===== src/rtl/pipeline_types_pkg.sv =====
// Shared pipeline register layouts, stall classes and hazard-control types
// for the five-stage core.
package pipeline_types_pkg;

  localparam int REG_W = 5;
  typedef logic [REG_W-1:0] regIdx_t;

  typedef struct packed {
    regIdx_t rs;
    regIdx_t rt;
  } ifid_t;

  typedef struct packed {
    logic    dMemRead;
    regIdx_t rs;
    regIdx_t rt;
  } idex_t;

  typedef struct packed {
    logic    RegWrite;
    logic    dMemRead;
    logic    dMemWrite;
    regIdx_t wsel;
  } exmem_t;

  typedef struct packed {
    logic    RegWrite;
    logic    halt;
    regIdx_t wsel;
  } memwb_t;

  // One-hot stall class; exactly one bit is high in every cycle.
  typedef enum logic [4:0] {
    noStall    = 5'b00001,
    ifidStall  = 5'b00010,
    idexStall  = 5'b00100,
    exmemStall = 5'b01000,
    allStall   = 5'b10000
  } pStall_t;

  typedef enum logic [1:0] {
    RUN   = 2'd0,
    DWAIT = 2'd1,
    HALT  = 2'd2
  } hazard_state_t;

  localparam logic [1:0] FW_RF    = 2'b00;
  localparam logic [1:0] FW_EXMEM = 2'b01;
  localparam logic [1:0] FW_MEMWB = 2'b10;

  // A load in EX/MEM has no data yet, so only MEM/WB can serve it.
  function automatic logic [1:0] fwSelect(
    input regIdx_t src,
    input logic    exmemRegWrite,
    input logic    exmemLoad,
    input regIdx_t exmemWsel,
    input logic    memwbRegWrite,
    input regIdx_t memwbWsel
  );
    logic [1:0] sel;
    sel = FW_RF;
    if (src != '0) begin
      if (exmemRegWrite && !exmemLoad && (exmemWsel == src))
        sel = FW_EXMEM;
      else if (memwbRegWrite && (memwbWsel == src))
        sel = FW_MEMWB;
    end
    return sel;
  endfunction

endpackage


===== src/rtl/hazard_unit_forward.sv =====
// EX-stage operand forwarding selects for rs (fwa) and rt (fwb).
// Purely combinational; EX/MEM has priority over MEM/WB.
module forward_unit
  import pipeline_types_pkg::*;
(
  input  regIdx_t    rs,
  input  regIdx_t    rt,
  input  logic       exmemRegWrite,
  input  logic       exmemLoad,
  input  regIdx_t    exmemWsel,
  input  logic       memwbRegWrite,
  input  regIdx_t    memwbWsel,
  output logic [1:0] fwa,
  output logic [1:0] fwb
);

  regIdx_t    srcIdx [2];
  logic [1:0] selOut [2];

  assign srcIdx[0] = rs;
  assign srcIdx[1] = rt;

  genvar gi;
  generate
    for (gi = 0; gi < 2; gi++) begin : gOperand
      assign selOut[gi] = fwSelect(srcIdx[gi], exmemRegWrite, exmemLoad,
                                   exmemWsel, memwbRegWrite, memwbWsel);
    end
  endgenerate

  assign fwa = selOut[0];
  assign fwb = selOut[1];

endmodule


===== src/rtl/hazard_unit.sv =====
// Pipeline hazard control: stall classes, flush strobes, forwarding selects,
// data-miss / deferred-redirect / halt FSM and a saturating stall counter.
module hazard_unit
  import pipeline_types_pkg::*;
#(
  parameter int CNT_W = 32
) (
  input  logic             CLK,
  input  logic             nRST,
  input  logic             ihit,
  input  logic             dhit,
  input  ifid_t            ifid,
  input  idex_t            idex,
  input  exmem_t           exmem,
  input  memwb_t           memwb,
  input  logic             ex_redirect,
  output pStall_t          pstall,
  output logic             pc_en,
  output logic             ifid_flush,
  output logic             idex_flush,
  output logic             memwb_flush,
  output logic [1:0]       fwa,
  output logic [1:0]       fwb,
  output logic             halted,
  output logic [CNT_W-1:0] stall_cycles
);

  localparam logic [CNT_W-1:0] CNT_ONE = {{(CNT_W-1){1'b0}}, 1'b1};

  hazard_state_t    stateReg, stateNext;
  logic             redirectPendReg, redirectPendNext;
  logic [CNT_W-1:0] stallCountReg;

  logic       dataMiss, loadUse, redirectEff;
  logic [1:0] fwaRaw, fwbRaw;

  assign dataMiss    = (exmem.dMemRead | exmem.dMemWrite) & ~dhit;
  assign loadUse     = idex.dMemRead & (idex.rt != '0) &
                       ((idex.rt == ifid.rs) | (idex.rt == ifid.rt));
  // The latch is only ever set while a miss holds EX, so it is clear in RUN.
  assign redirectEff = ex_redirect | redirectPendReg;

  forward_unit uForward (
    .rs            (idex.rs),
    .rt            (idex.rt),
    .exmemRegWrite (exmem.RegWrite),
    .exmemLoad     (exmem.dMemRead),
    .exmemWsel     (exmem.wsel),
    .memwbRegWrite (memwb.RegWrite),
    .memwbWsel     (memwb.wsel),
    .fwa           (fwaRaw),
    .fwb           (fwbRaw)
  );

  assign fwa = nRST ? fwaRaw : FW_RF;
  assign fwb = nRST ? fwbRaw : FW_RF;

  always_comb begin
    stateNext        = stateReg;
    redirectPendNext = redirectPendReg;
    pstall           = noStall;
    pc_en            = 1'b1;
    ifid_flush       = 1'b0;
    idex_flush       = 1'b0;
    memwb_flush      = 1'b0;
    halted           = 1'b0;

    unique case (stateReg)
      RUN, DWAIT: begin
        if ((stateReg == RUN) ? dataMiss : !dhit) begin
          pstall           = exmemStall;
          pc_en            = 1'b0;
          memwb_flush      = 1'b1;
          redirectPendNext = redirectPendReg | ex_redirect;
          stateNext        = DWAIT;
        end else begin
          redirectPendNext = 1'b0;
          stateNext        = RUN;
          if (redirectEff) begin
            ifid_flush = 1'b1;
            idex_flush = 1'b1;
          end else if (loadUse) begin
            pstall     = ifidStall;
            pc_en      = 1'b0;
            idex_flush = 1'b1;
          end else if (!ihit) begin
            pc_en      = 1'b0;
            ifid_flush = 1'b1;
          end
        end
        // Halt reaching writeback overrides any pending miss or redirect.
        if (memwb.halt) begin
          stateNext        = HALT;
          redirectPendNext = 1'b0;
        end
      end
      HALT: begin
        pstall = allStall;
        pc_en  = 1'b0;
        halted = 1'b1;
      end
      default: begin
        stateNext        = RUN;
        redirectPendNext = 1'b0;
      end
    endcase

    if (!nRST) begin
      pstall      = noStall;
      pc_en       = 1'b1;
      ifid_flush  = 1'b0;
      idex_flush  = 1'b0;
      memwb_flush = 1'b0;
      halted      = 1'b0;
    end
  end

  always_ff @(posedge CLK or negedge nRST) begin
    if (!nRST) begin
      stateReg        <= RUN;
      redirectPendReg <= 1'b0;
    end else begin
      stateReg        <= stateNext;
      redirectPendReg <= redirectPendNext;
    end
  end

  always_ff @(posedge CLK or negedge nRST) begin
    if (!nRST)
      stallCountReg <= '0;
    else if ((pstall != noStall) && (stallCountReg != '1))
      stallCountReg <= stallCountReg + CNT_ONE;
  end

  assign stall_cycles = stallCountReg;

endmodule


===== config.mk =====
export PLATFORM = ihp-sg13g2
export DESIGN_NAME = hazard_unit
export DESIGN_NICKNAME = d
export VERILOG_FILES = /design/src/rtl/pipeline_types_pkg.sv /design/src/rtl/hazard_unit_forward.sv /design/src/rtl/hazard_unit.sv
export SDC_FILE = /design/constraint.sdc
export NUM_CORES = 1
export LEC_CHECK = 0
export BUFFER_PORTS_ARGS = -buffer_cell sg13g2_buf_2
export CAP_MARGIN = 20
export CORE_ASPECT_RATIO = 1.5
export CORE_UTILIZATION = 51
export DETAILED_ROUTE_END_ITERATION = 7
export PLACE_DENSITY = 0.84
export SLEW_MARGIN = 20
export SYNTH_ARGS = -nofsm -noshare
export SYNTH_HDL_FRONTEND = slang
export SYNTH_SLANG_ARGS = --single-unit

===== constraint.sdc =====
create_clock -name CLK -period 1.85 [get_ports CLK]
set_input_delay 0.2775 -clock CLK [delete_from_list [all_inputs] [get_ports CLK]]
set_output_delay 0.2775 -clock CLK [all_outputs]
set_load 0.01 [all_outputs]

# After elaboration in Yosys (flattened, before gate mapping)
# Index checks and enable logic that the tools add are counted.
totals:
  inputBits: 41
  ff_bits: 35
  output_inout_bits: 46
  word_cells: 75
op_classes:
  n_mux: 42
  n_eq_ne: 10
  n_reduce_logical: 12
  n_bitwise: 7
  add_sub_neg: 1
ops:
  columns: ["op", "n"]
  rows:
  - ["adder 32 x 1 -> 32 bit, second input constant", 1]
  - ["!= test 32 bit, second input constant", 1]
  - ["== test 5 bit", 6]
  - ["two-way mux 1 bit", 25]
  - ["two-way mux 2 bit", 11]
  - ["case mux 5 bit (2 select lines)", 1]
  - ["nonzero test 5 bit", 2]
  - ["logical AND 1 bit", 6]
  - ["two-way mux 5 bit", 1]
  - ["!= test 5 x 1 -> 1 bit, second input constant", 1]
  - ["two-way mux 4 bit", 1]
  - ["case mux 1 bit (2 select lines)", 2]
  - ["case mux 2 bit (2 select lines)", 1]
  - ["bitwise AND 1 bit", 3]
  - ["bitwise OR 1 bit", 3]
  - ["== test 2 x 1 -> 1 bit, second input constant", 1]
  - ["== test 2 bit, second input constant", 1]
  - ["logical NOT 1 bit", 2]
  - ["logical NOT 2 bit", 1]
  - ["OR reduction 2 bit", 1]
  - ["inverter 1 bit", 1]

# Logic depth before layout (Yosys ltp)
# Gate-level depths: netlist (run 1).
logic_depth:
  depth_word: 10
  mapped_depth: 8
  ltp_nobuf: 6

# Modules after synthesis
# A second synthesis (run 1) with hierarchy kept.
hier_totals:
  cells_unflattened: 238
  area_unflattened_um2: 4018.9
modules_own_cells:
  columns: ["mod", "area_each_um2", "seq_area_each_um2", "cells_each", "n_inst"]
  rows:
  - ["hazard_unit", 3552.6, 1714.6, 199, 1]
  - ["forward_unit", 466.3, 0.0, 39, 1]

# Worst setup path after synthesis (run 1)
# Ideal clock, no wire load.
synth_timing:
  kind: "input -> register"
  start: "in exmem[6] (netlist bit)"
  end: "reg stallCountReg[13] (netlist: stall_cycles[13])"
  path_buffers: 1
  arrival_ns: 1.263
  required_time_ns: 1.727
  path_stages: 7
  setup_slack_ns: 0.464
  path_cell_list: "nor3_1 nor3_1 nor2_1 a221oi_1 buf_2 nand4_1 xnor2_1"
synth_between:
  elab_chain_len: 8
synth_lines:
  columns: ["element", "line", "text"]
  rows:
  - ["from (decl)", "hazard_unit.sv:14", "input exmem_t exmem,"]
  - ["bitwise OR 1 bit", "hazard_unit.sv:37", "assign dataMiss = (exmem.dMemRead | exmem.dMemWrite) & ~dhit;"]
  - ["bitwise AND 1 bit", "hazard_unit.sv:37", null]
  - ["two-way mux 1 bit", "hazard_unit.sv:70", "if ((stateReg == RUN) ? dataMiss : !dhit) begin"]
  - ["two-way mux 4 bit", "hazard_unit.sv:70", null]
  - ["case mux 5 bit (2 select lines)", "hazard_unit.sv:68", "unique case (stateReg)"]
  - ["two-way mux 5 bit", "hazard_unit.sv:108", "if (!nRST) begin"]
  - ["!= test 5 x 1 -> 1 bit", "hazard_unit.sv:131", "else if ((pstall != noStall) && (stallCountReg != '1))"]
  - ["logical AND 1 bit", "hazard_unit.sv:131", null]
  - ["to (signal assigned)", "hazard_unit.sv:132", "stallCountReg <= stallCountReg + CNT_ONE;"]
  - ["to (decl)", "hazard_unit.sv:32", "logic [CNT_W-1:0] stallCountReg;"]
# Every way passes these cells.
# A chain may end at the register's enable or synchronous reset.

# Final worst setup path (run 1)
layout_timing:
  start: "reg redirectPendReg"
  end: "out pstall[0]"
layout_between:
  elab_chain_len: 5
layout_lines:
  columns: ["element", "line", "text"]
  rows:
  - ["from (decl)", "hazard_unit.sv:31", "logic redirectPendReg, redirectPendNext;"]
  - ["from (signal assigned)", "hazard_unit.sv:124", "redirectPendReg <= redirectPendNext;"]
  - ["bitwise OR 1 bit", "hazard_unit.sv:41", "assign redirectEff = ex_redirect | redirectPendReg;"]
  - ["two-way mux 2 bit", "hazard_unit.sv:79", "if (redirectEff) begin"]
  - ["two-way mux 4 bit", "hazard_unit.sv:70", null]
  - ["case mux 5 bit (2 select lines)", "hazard_unit.sv:68", null]
  - ["two-way mux 5 bit", "hazard_unit.sv:108", null]
  - ["to (decl)", "hazard_unit.sv:17", "output pStall_t pstall,"]
# Every way passes these cells.

==> results of run 1 <==
==> flip-flops by register name, indices dropped and copies added, names as in the netlist <==
name and cells:
stall_cycles 32, stateReg 2, redirectPendReg 1
==> report_power, final <==
group          internal, mW  total [mW]  switching (mW)
registers              1.11        1.15          0.0423
logic                 0.164       0.347           0.183
clock network         0.186       0.354           0.168
==> Yosys cell counts, drive strengths merged <==
master  instances  area (um^2)
xnor2          37        537.1
dfrbpq         35         1715
xor2           21        304.8
nand3          18        163.3
nand2          12        87.09
and2           10        90.72
nand4          10        108.9
buf             8        94.35
inv             8        43.55
nor3            8        72.58
nor2            7        50.80
nor4            7        76.20
and4            6        87.09
a21oi           5        45.36
and3            5        63.50
nand2b          5        45.36
o21ai           4        36.29
mux2            3        54.43
a221oi          2        29.03
nor2b           2        21.77
a21o            1        12.70
a22oi           1        10.85
or2             1        9.072
or4             1        14.52
tielo           1        7.258
==> layout by cell type, fill, tap and decap left out, drive strengths merged, types with 6 or more instances in the layout <==
cell | synthesis | layout
xnor2 | 37 | 37
nand4 | 10 | 10
and4 | 6 | 6
dfrbpq | 35 | 35
buf | 8 | 106
nand2 | 12 | 12
nor4 | 7 | 7
xor2 | 21 | 21
and2 | 10 | 10
inv | 8 | 13
nor3 | 8 | 8
nand3 | 18 | 18
nor2 | 7 | 7
==> final cells by class <==
cell class,instances,area (um^2)
multi-input cells,166,1921
repair buffers,97,860.0
tie cells,1,7.258
clock inverters,5,27.22
inverters,8,43.55
fillers,355,2399
clock buffers,9,130.6
flip-flops and latches,35,1715
==> layer usage <==
layer | vias up | wire, um
Metal4 | 0 | 215
Metal5 | - | 0
Metal3 | 43 | 3402
Metal2 | 825 | 4552
Metal1 | 975 | -
==> critical path, stage by stage (launching register included) <==
cell and delay, ns:
dfrbpq_1 0.19, nor2_1 0.15, and3_1 0.19, nand2_1 0.06
o21ai_1 0.23, buf_1 0.21, inv_1 0.05, buf_2 0.09
==> cell families (layout without fill, tap and decap cells) <==
kind of cell / count (synthesis) / count (layout)
DFF: 35 / 35
buffers and inverters: 16 / 119
other: 1 / 1
muxes: 3 / 3
AOI/OAI and AO/OA: 13 / 13
and+or+nand+nor: 92 / 92
xor gates and xnor gates: 58 / 58
==> worst paths after layout <==
path,endpoint,cells past startpoint,slack [ns],startpoint
setup / recovery,pstall[0],7,0.20,redirectPendReg$_DFFE_PN0N_
hold / removal,stateReg[0]$_DFFE_PN0N_,2,0.20,memwb[5]
setup reg to reg,stall_cycles[8]$_DFFE_PN0P_,7,0.26,stall_cycles[0]$_DFFE_PN0P_
hold reg to reg,stall_cycles[8]$_DFFE_PN0P_,1,0.29,stall_cycles[8]$_DFFE_PN0P_
max in group asynchronous,stall_cycles[2]$_DFFE_PN0P_,4,0.85,nRST
min in group asynchronous,stall_cycles[4]$_DFFE_PN0P_,2,0.47,nRST
==> summary.txt, run 1 <==
Synthesis
  – Post-synthesis sequential area ratio: 0.4535
  – Simple-gate area share of the yosys netlist: 0.2356
  – Yosys cell types: 29
  – Post-synthesis mux area share: 0.01440
  – Compound-Gate Fraction of Synth Area: 0.03550
  – Synth Warn #: 1
  – FF+latch count, synth: 35
  – XOR/XNOR Fraction of Synth Area: 0.2227
  – Synthesized area per cell: 17.35 um^2
  – Post-Syn Area: 3781 um^2
  – Synthesized Nets: 259
  – Largest family of logic cells by synthesized area: simple AND/OR/NAND/NOR gates
  – Synth Instances: 218

Clock network
  – Clk buf depth: 2
  – Htree depth: 3
  – Post-CTS setup buffer count: 0
  – Clock buffer count from CTS: 9
  – CTS tree: done
  – Clock latency on the worst-skew pair: between 0.2 and 0.25 ns
  – Worst-path clk slew: 0.04 ns
  – Clock Tree Root: buf_4
  – Post-CTS Resized: 0
  – Clk sinks: 35
  – Hold buffer count at cts: 0

Placed design
  – Final GP Congestion: 0.6059
  – Port Buffers: 85
  – Area after DPL: 4547 um^2
  – Dpl cells: 307
  – DP Worst Slack: 0.1513 ns
  – Placed wire-length estimate: 6924 um

Status
  – Status: complete, no violations

Finish
  – Layout net count: 359
  – ANT cells: 0
  – Final Non-Filler Cells: approximately 320
  – Fraction of layout cells with a size suffix above 1: 0.3053
  – Final instance area: 4705 um^2
  – Util after Layout: 0.6623
  – Area Growth Syn to Fin: 24.42%

Drt
  – First-pass detailed-route iteration total: 4
  – Routed length per instance: 25.45 um
  – First DRT Iteration DRCs: 130
  – Vias per cell: 5.741
  – Wirelength, routed: around 8000 um
  – Via count: 1843
  – DR DRC count: 0
  – Antenna Nets Post-Route: 0

GRT
  – GR Util Metal3: 0.1181
  – Total gr overflow: 0
  – Grt peak-use layer: Metal2
  – Largest net degree at the start of global routing: 9
  – Global-route wire length before repair: approximately 13000 um
  – Total Routing Usage GR: 0.08032
  – Vias in the first global route: 1892
  – Global routing usage on Metal4: 0
  – Antenna violations before repair: 0
  – GR Util Metal2: 0.2140

Worst setup path
  – Crit path DAT: 1.38 ns
  – Crit end category: output pin
  – Setup CP Type: flop to output pin
  – Crit path required time: 1.57 ns
  – Setup crit start kind: flop
  – Worst Path Max Fanout: 8

Floorplan
  – Ports: 87
  – Die W: 105.3 um
  – Row Count: 27
  – Die Ht: 140.5 um
  – Well Taps: 0
  – Core Area: 7103 um^2
  – Total die area: approximately 15000 um^2
  – Starting Density: 0.5323

Power and ir drop
  – PD cells: 394.1 nW/um^2
  – Total power: 1.854 mW
  – Pleak: 179.3 nW
  – Maximum VDD drop: 5298 uV

Timing
  – Fin crit share: 0.8935
  – Clock skew: 0.002663 ns
  – Setup violations, final: 0
  – Max transition margin: 0.8504
  – Post-layout worst setup margin: 0.1971 ns
  – Max-fanout violation count: 0
  – Final Slew Violations: 0
  – Slew @ Worst Pin: 0.3751 ns
  – RSZ-0062 raised after global routing: no
  – Crit path time final: approximately 1.7 ns
  – Fmax: 605.0 MHz
  – WHS: 0.2031 ns
  – Final Hold Viols: 0
  – Setup TNS: 0 ns

Hold path
  – Min-Delay Path Class: input port to flop

Run
  – MaxCap Viol Count: 0
Note: power is estimated with default switching activity, not from simulation.
==> run 2: changes to the inputs <==
Settings changed: CELL_PAD_IN_SITES_DETAIL_PLACEMENT from default to 1, CELL_PAD_IN_SITES_GLOBAL_PLACEMENT from default to 1, CORE_MARGIN from default to 20, CORE_UTILIZATION 51 to 39, PLACE_DENSITY 0.84 to 0.83.
==> summary.txt, run 2 (same netlist as run 1, synthesis figures left out) <==
Status
  – Status: complete, no violations

Finish
  – Fraction of layout cells with a size suffix above 1: 0.3022 (-0.003115)
  – Final instance area: 4703 um^2 (about the same)
  – Commonest non-fill, non-tap cell in the layout: buf_2
  – Multi-input logic area: 1921 um^2 (unchanged)
  – Layout net count: 359 (unchanged)
  – Area Growth Syn to Fin: 24.38% (about the same)
  – Fillers: 665 (+87%)
  – FF/Latch Area: 1715 um^2 (unchanged)
  – Max reg flops: 32 (unchanged)
  – Most frequent cells in the layout: 85 x buf_2, 37 x xnor2_1, 35 x dfrbpq_1, 21 x xor2_1, 18 x nand3_1
  – ANT cells: 0 (unchanged)
  – Final Non-Filler Cells: 321 (unchanged)

Drt
  – Antenna Nets Post-Route: 0 (unchanged)
  – First-pass detailed-route iteration total: 4 (unchanged)
  – Routed length per instance: 29.10 um (+14%)
  – First DRT Iteration DRCs: 75 (-42%)
  – DR DRC count: 0 (unchanged)
  – Via count: 1829 (-0.76%)
  – Wirelength, routed: 9341 um (+14%)
  – Vias per cell: 5.698 (-0.76%)

Placed design
  – Port Buffers: 85 (unchanged)
  – DP Worst Slack: 0.08633 ns (-0.06501 ns)
  – Dpl cells: 307 (unchanged)
  – Placed wire-length estimate: 7800 um (+13%)
  – Area after DPL: 4545 um^2 (about the same)
  – Final GP Congestion: 0.6047 (-0.20%)

GRT
  – Global-route wire length before repair: 13990 um (+8.7%)
  – Total Routing Usage GR: 0.06746 (-0.01285)
  – Largest net degree at the start of global routing: 9 (unchanged)
  – Vias in the first global route: 1928 (+1.9%)
  – Total gr overflow: 0 (unchanged)
  – Antenna violations before repair: 0 (unchanged)

Floorplan
  – Core Area: 9393 um^2 (+32%)
  – Row Count: 31 (+15%)
  – Ports: 87 (unchanged)
  – Die Ht: 160.6 um (+14%)
  – Well Taps: 0 (unchanged)
  – Total die area: 19330 um^2 (+31%)
  – Starting Density: 0.4025 (-0.1298)
  – Die W: 120.4 um (+14%)

Clock network
  – Hold buffer count at cts: 0 (unchanged)
  – Post-CTS setup buffer count: 0 (unchanged)
  – CTS tree: done
  – Clock Tree Root: buf_4
  – Clock buffer count from CTS: 9 (unchanged)
  – Worst-path clk slew: 0.04 ns (about the same)
  – Htree depth: 3 (unchanged)
  – Clk sinks: 35 (unchanged)
  – Clk buf depth: 2 (unchanged)
  – Post-CTS Resized: 0 (unchanged)
  – Clock latency on the worst-skew pair: 0.22 ns (about the same)

Worst setup path
  – Crit path max-delay family: compound AO/OA/AOI/OAI gates
  – Setup crit start kind: input port
  – Buf/Inv on CP: 2 (-1)
  – Crit path DAT: 1.31 ns (-0.07 ns)
  – Worst Path Max Fanout: 6 (-2)
  – Crit path required time: 1.57 ns (about the same)
  – Slowest CP cell: o21ai_1
  – CP max stage delay: 0.29 ns (+0.06 ns)
  – Crit end category: output pin
  – Critical Path Most Common Cell: buf_2
  – Setup CP Type: input port to output pin
  – Critical-path cell list: buf_2, xor2_1, nor3_1, a22oi_1, o21ai_1, a21oi_1, buf_2

Hold path
  – Min-Delay Path Class: input port to flop

Timing
  – Post-layout worst setup margin: 0.2673 ns (+0.07020 ns)
  – Final Hold Viols: 0 (unchanged)
  – Max transition margin: 0.8865 (+0.03611)
  – Max-fanout violation count: 0 (unchanged)
  – Setup TNS: 0 ns (unchanged)
  – Crit path time final: 1.583 ns (-0.07020 ns)
  – Slew @ Worst Pin: 0.2845 ns (-0.09054 ns)
  – Final Slew Violations: 0 (unchanged)
  – Clock skew: 0.004709 ns (+0.002046 ns)
  – Setup violations, final: 0 (unchanged)
  – RSZ-0062 raised after global routing: no
  – Fmax: 631.8 MHz (+4.4%)
  – Fin crit share: 0.8555 (-0.03795)

Power and ir drop
  – Total power: 1.868 mW (+0.77%)
  – Maximum VDD drop: 4312 uV (-19%)
  – PD cells: 397.3 nW/um^2 (+0.81%)
  – Pleak: 286.1 nW (+60%)

Run
  – MaxCap Viol Count: 0 (unchanged)
-- run 2: cell types whose count changed in the layout (fill, tap and decap cells not counted) --
cell and delta:
buf_1 +1, buf_2 -1
-- run 2: metrics by stage --
stage          hold slack, ns    util
5_1_grt                0.1922  0.5007
6_report               0.2061  0.5007
2_1_floorplan          0.2798       -
4_1_cts                0.1993  0.5007
3_3_place_gp           0.2787  0.4839
3_5_place_dp           0.2846  0.4839
-- run 2: routing by layer --
metal	global-route usage	up-vias	wire, um
Metal5	0	-	0
Metal4	0	0	41
Metal3	0.1016	14	3990
Metal2	0.1763	833	5309
Metal1	-	982	-
-- run 2: final timing paths --
| check | startpoint | slack [ns] | depth (start not counted) | end |
|---|---|---|---|---|
| worst max-delay path | idex[0] | 0.27 | 7 | pc_en |
| worst min-delay path | memwb[5] | 0.21 | 2 | stateReg[0]$_DFFE_PN0N_ |
| worst max register to register | stall_cycles[1]$_DFFE_PN0P_ | 0.29 | 6 | stall_cycles[30]$_DFFE_PN0P_ |
| worst min register to register | stall_cycles[8]$_DFFE_PN0P_ | 0.29 | 1 | stall_cycles[8]$_DFFE_PN0P_ |
| max in group asynchronous | nRST | 0.58 | 5 | stall_cycles[7]$_DFFE_PN0P_ |
| min in group asynchronous | nRST | 0.29 | 1 | stateReg[0]$_DFFE_PN0N_ |
-- run 2: layout make-up --
class / instances / area share
Tie cell: 1 / 0.001543
Clock inverter: 5 / 0.005787
Sequential cell: 35 / 0.3646
Multi-Input combinational cell: 166 / 0.4086
Clock buffer: 9 / 0.02778
Timing Repair Buffer: 97 / 0.1825
Inverter: 8 / 0.009259
-- run 2: power by group --
part	internal, mW	switching, mW
Clock	0.186	0.176
Combinational	0.162	0.187
Sequential	1.11	0.0462
Total	1.46	0.409
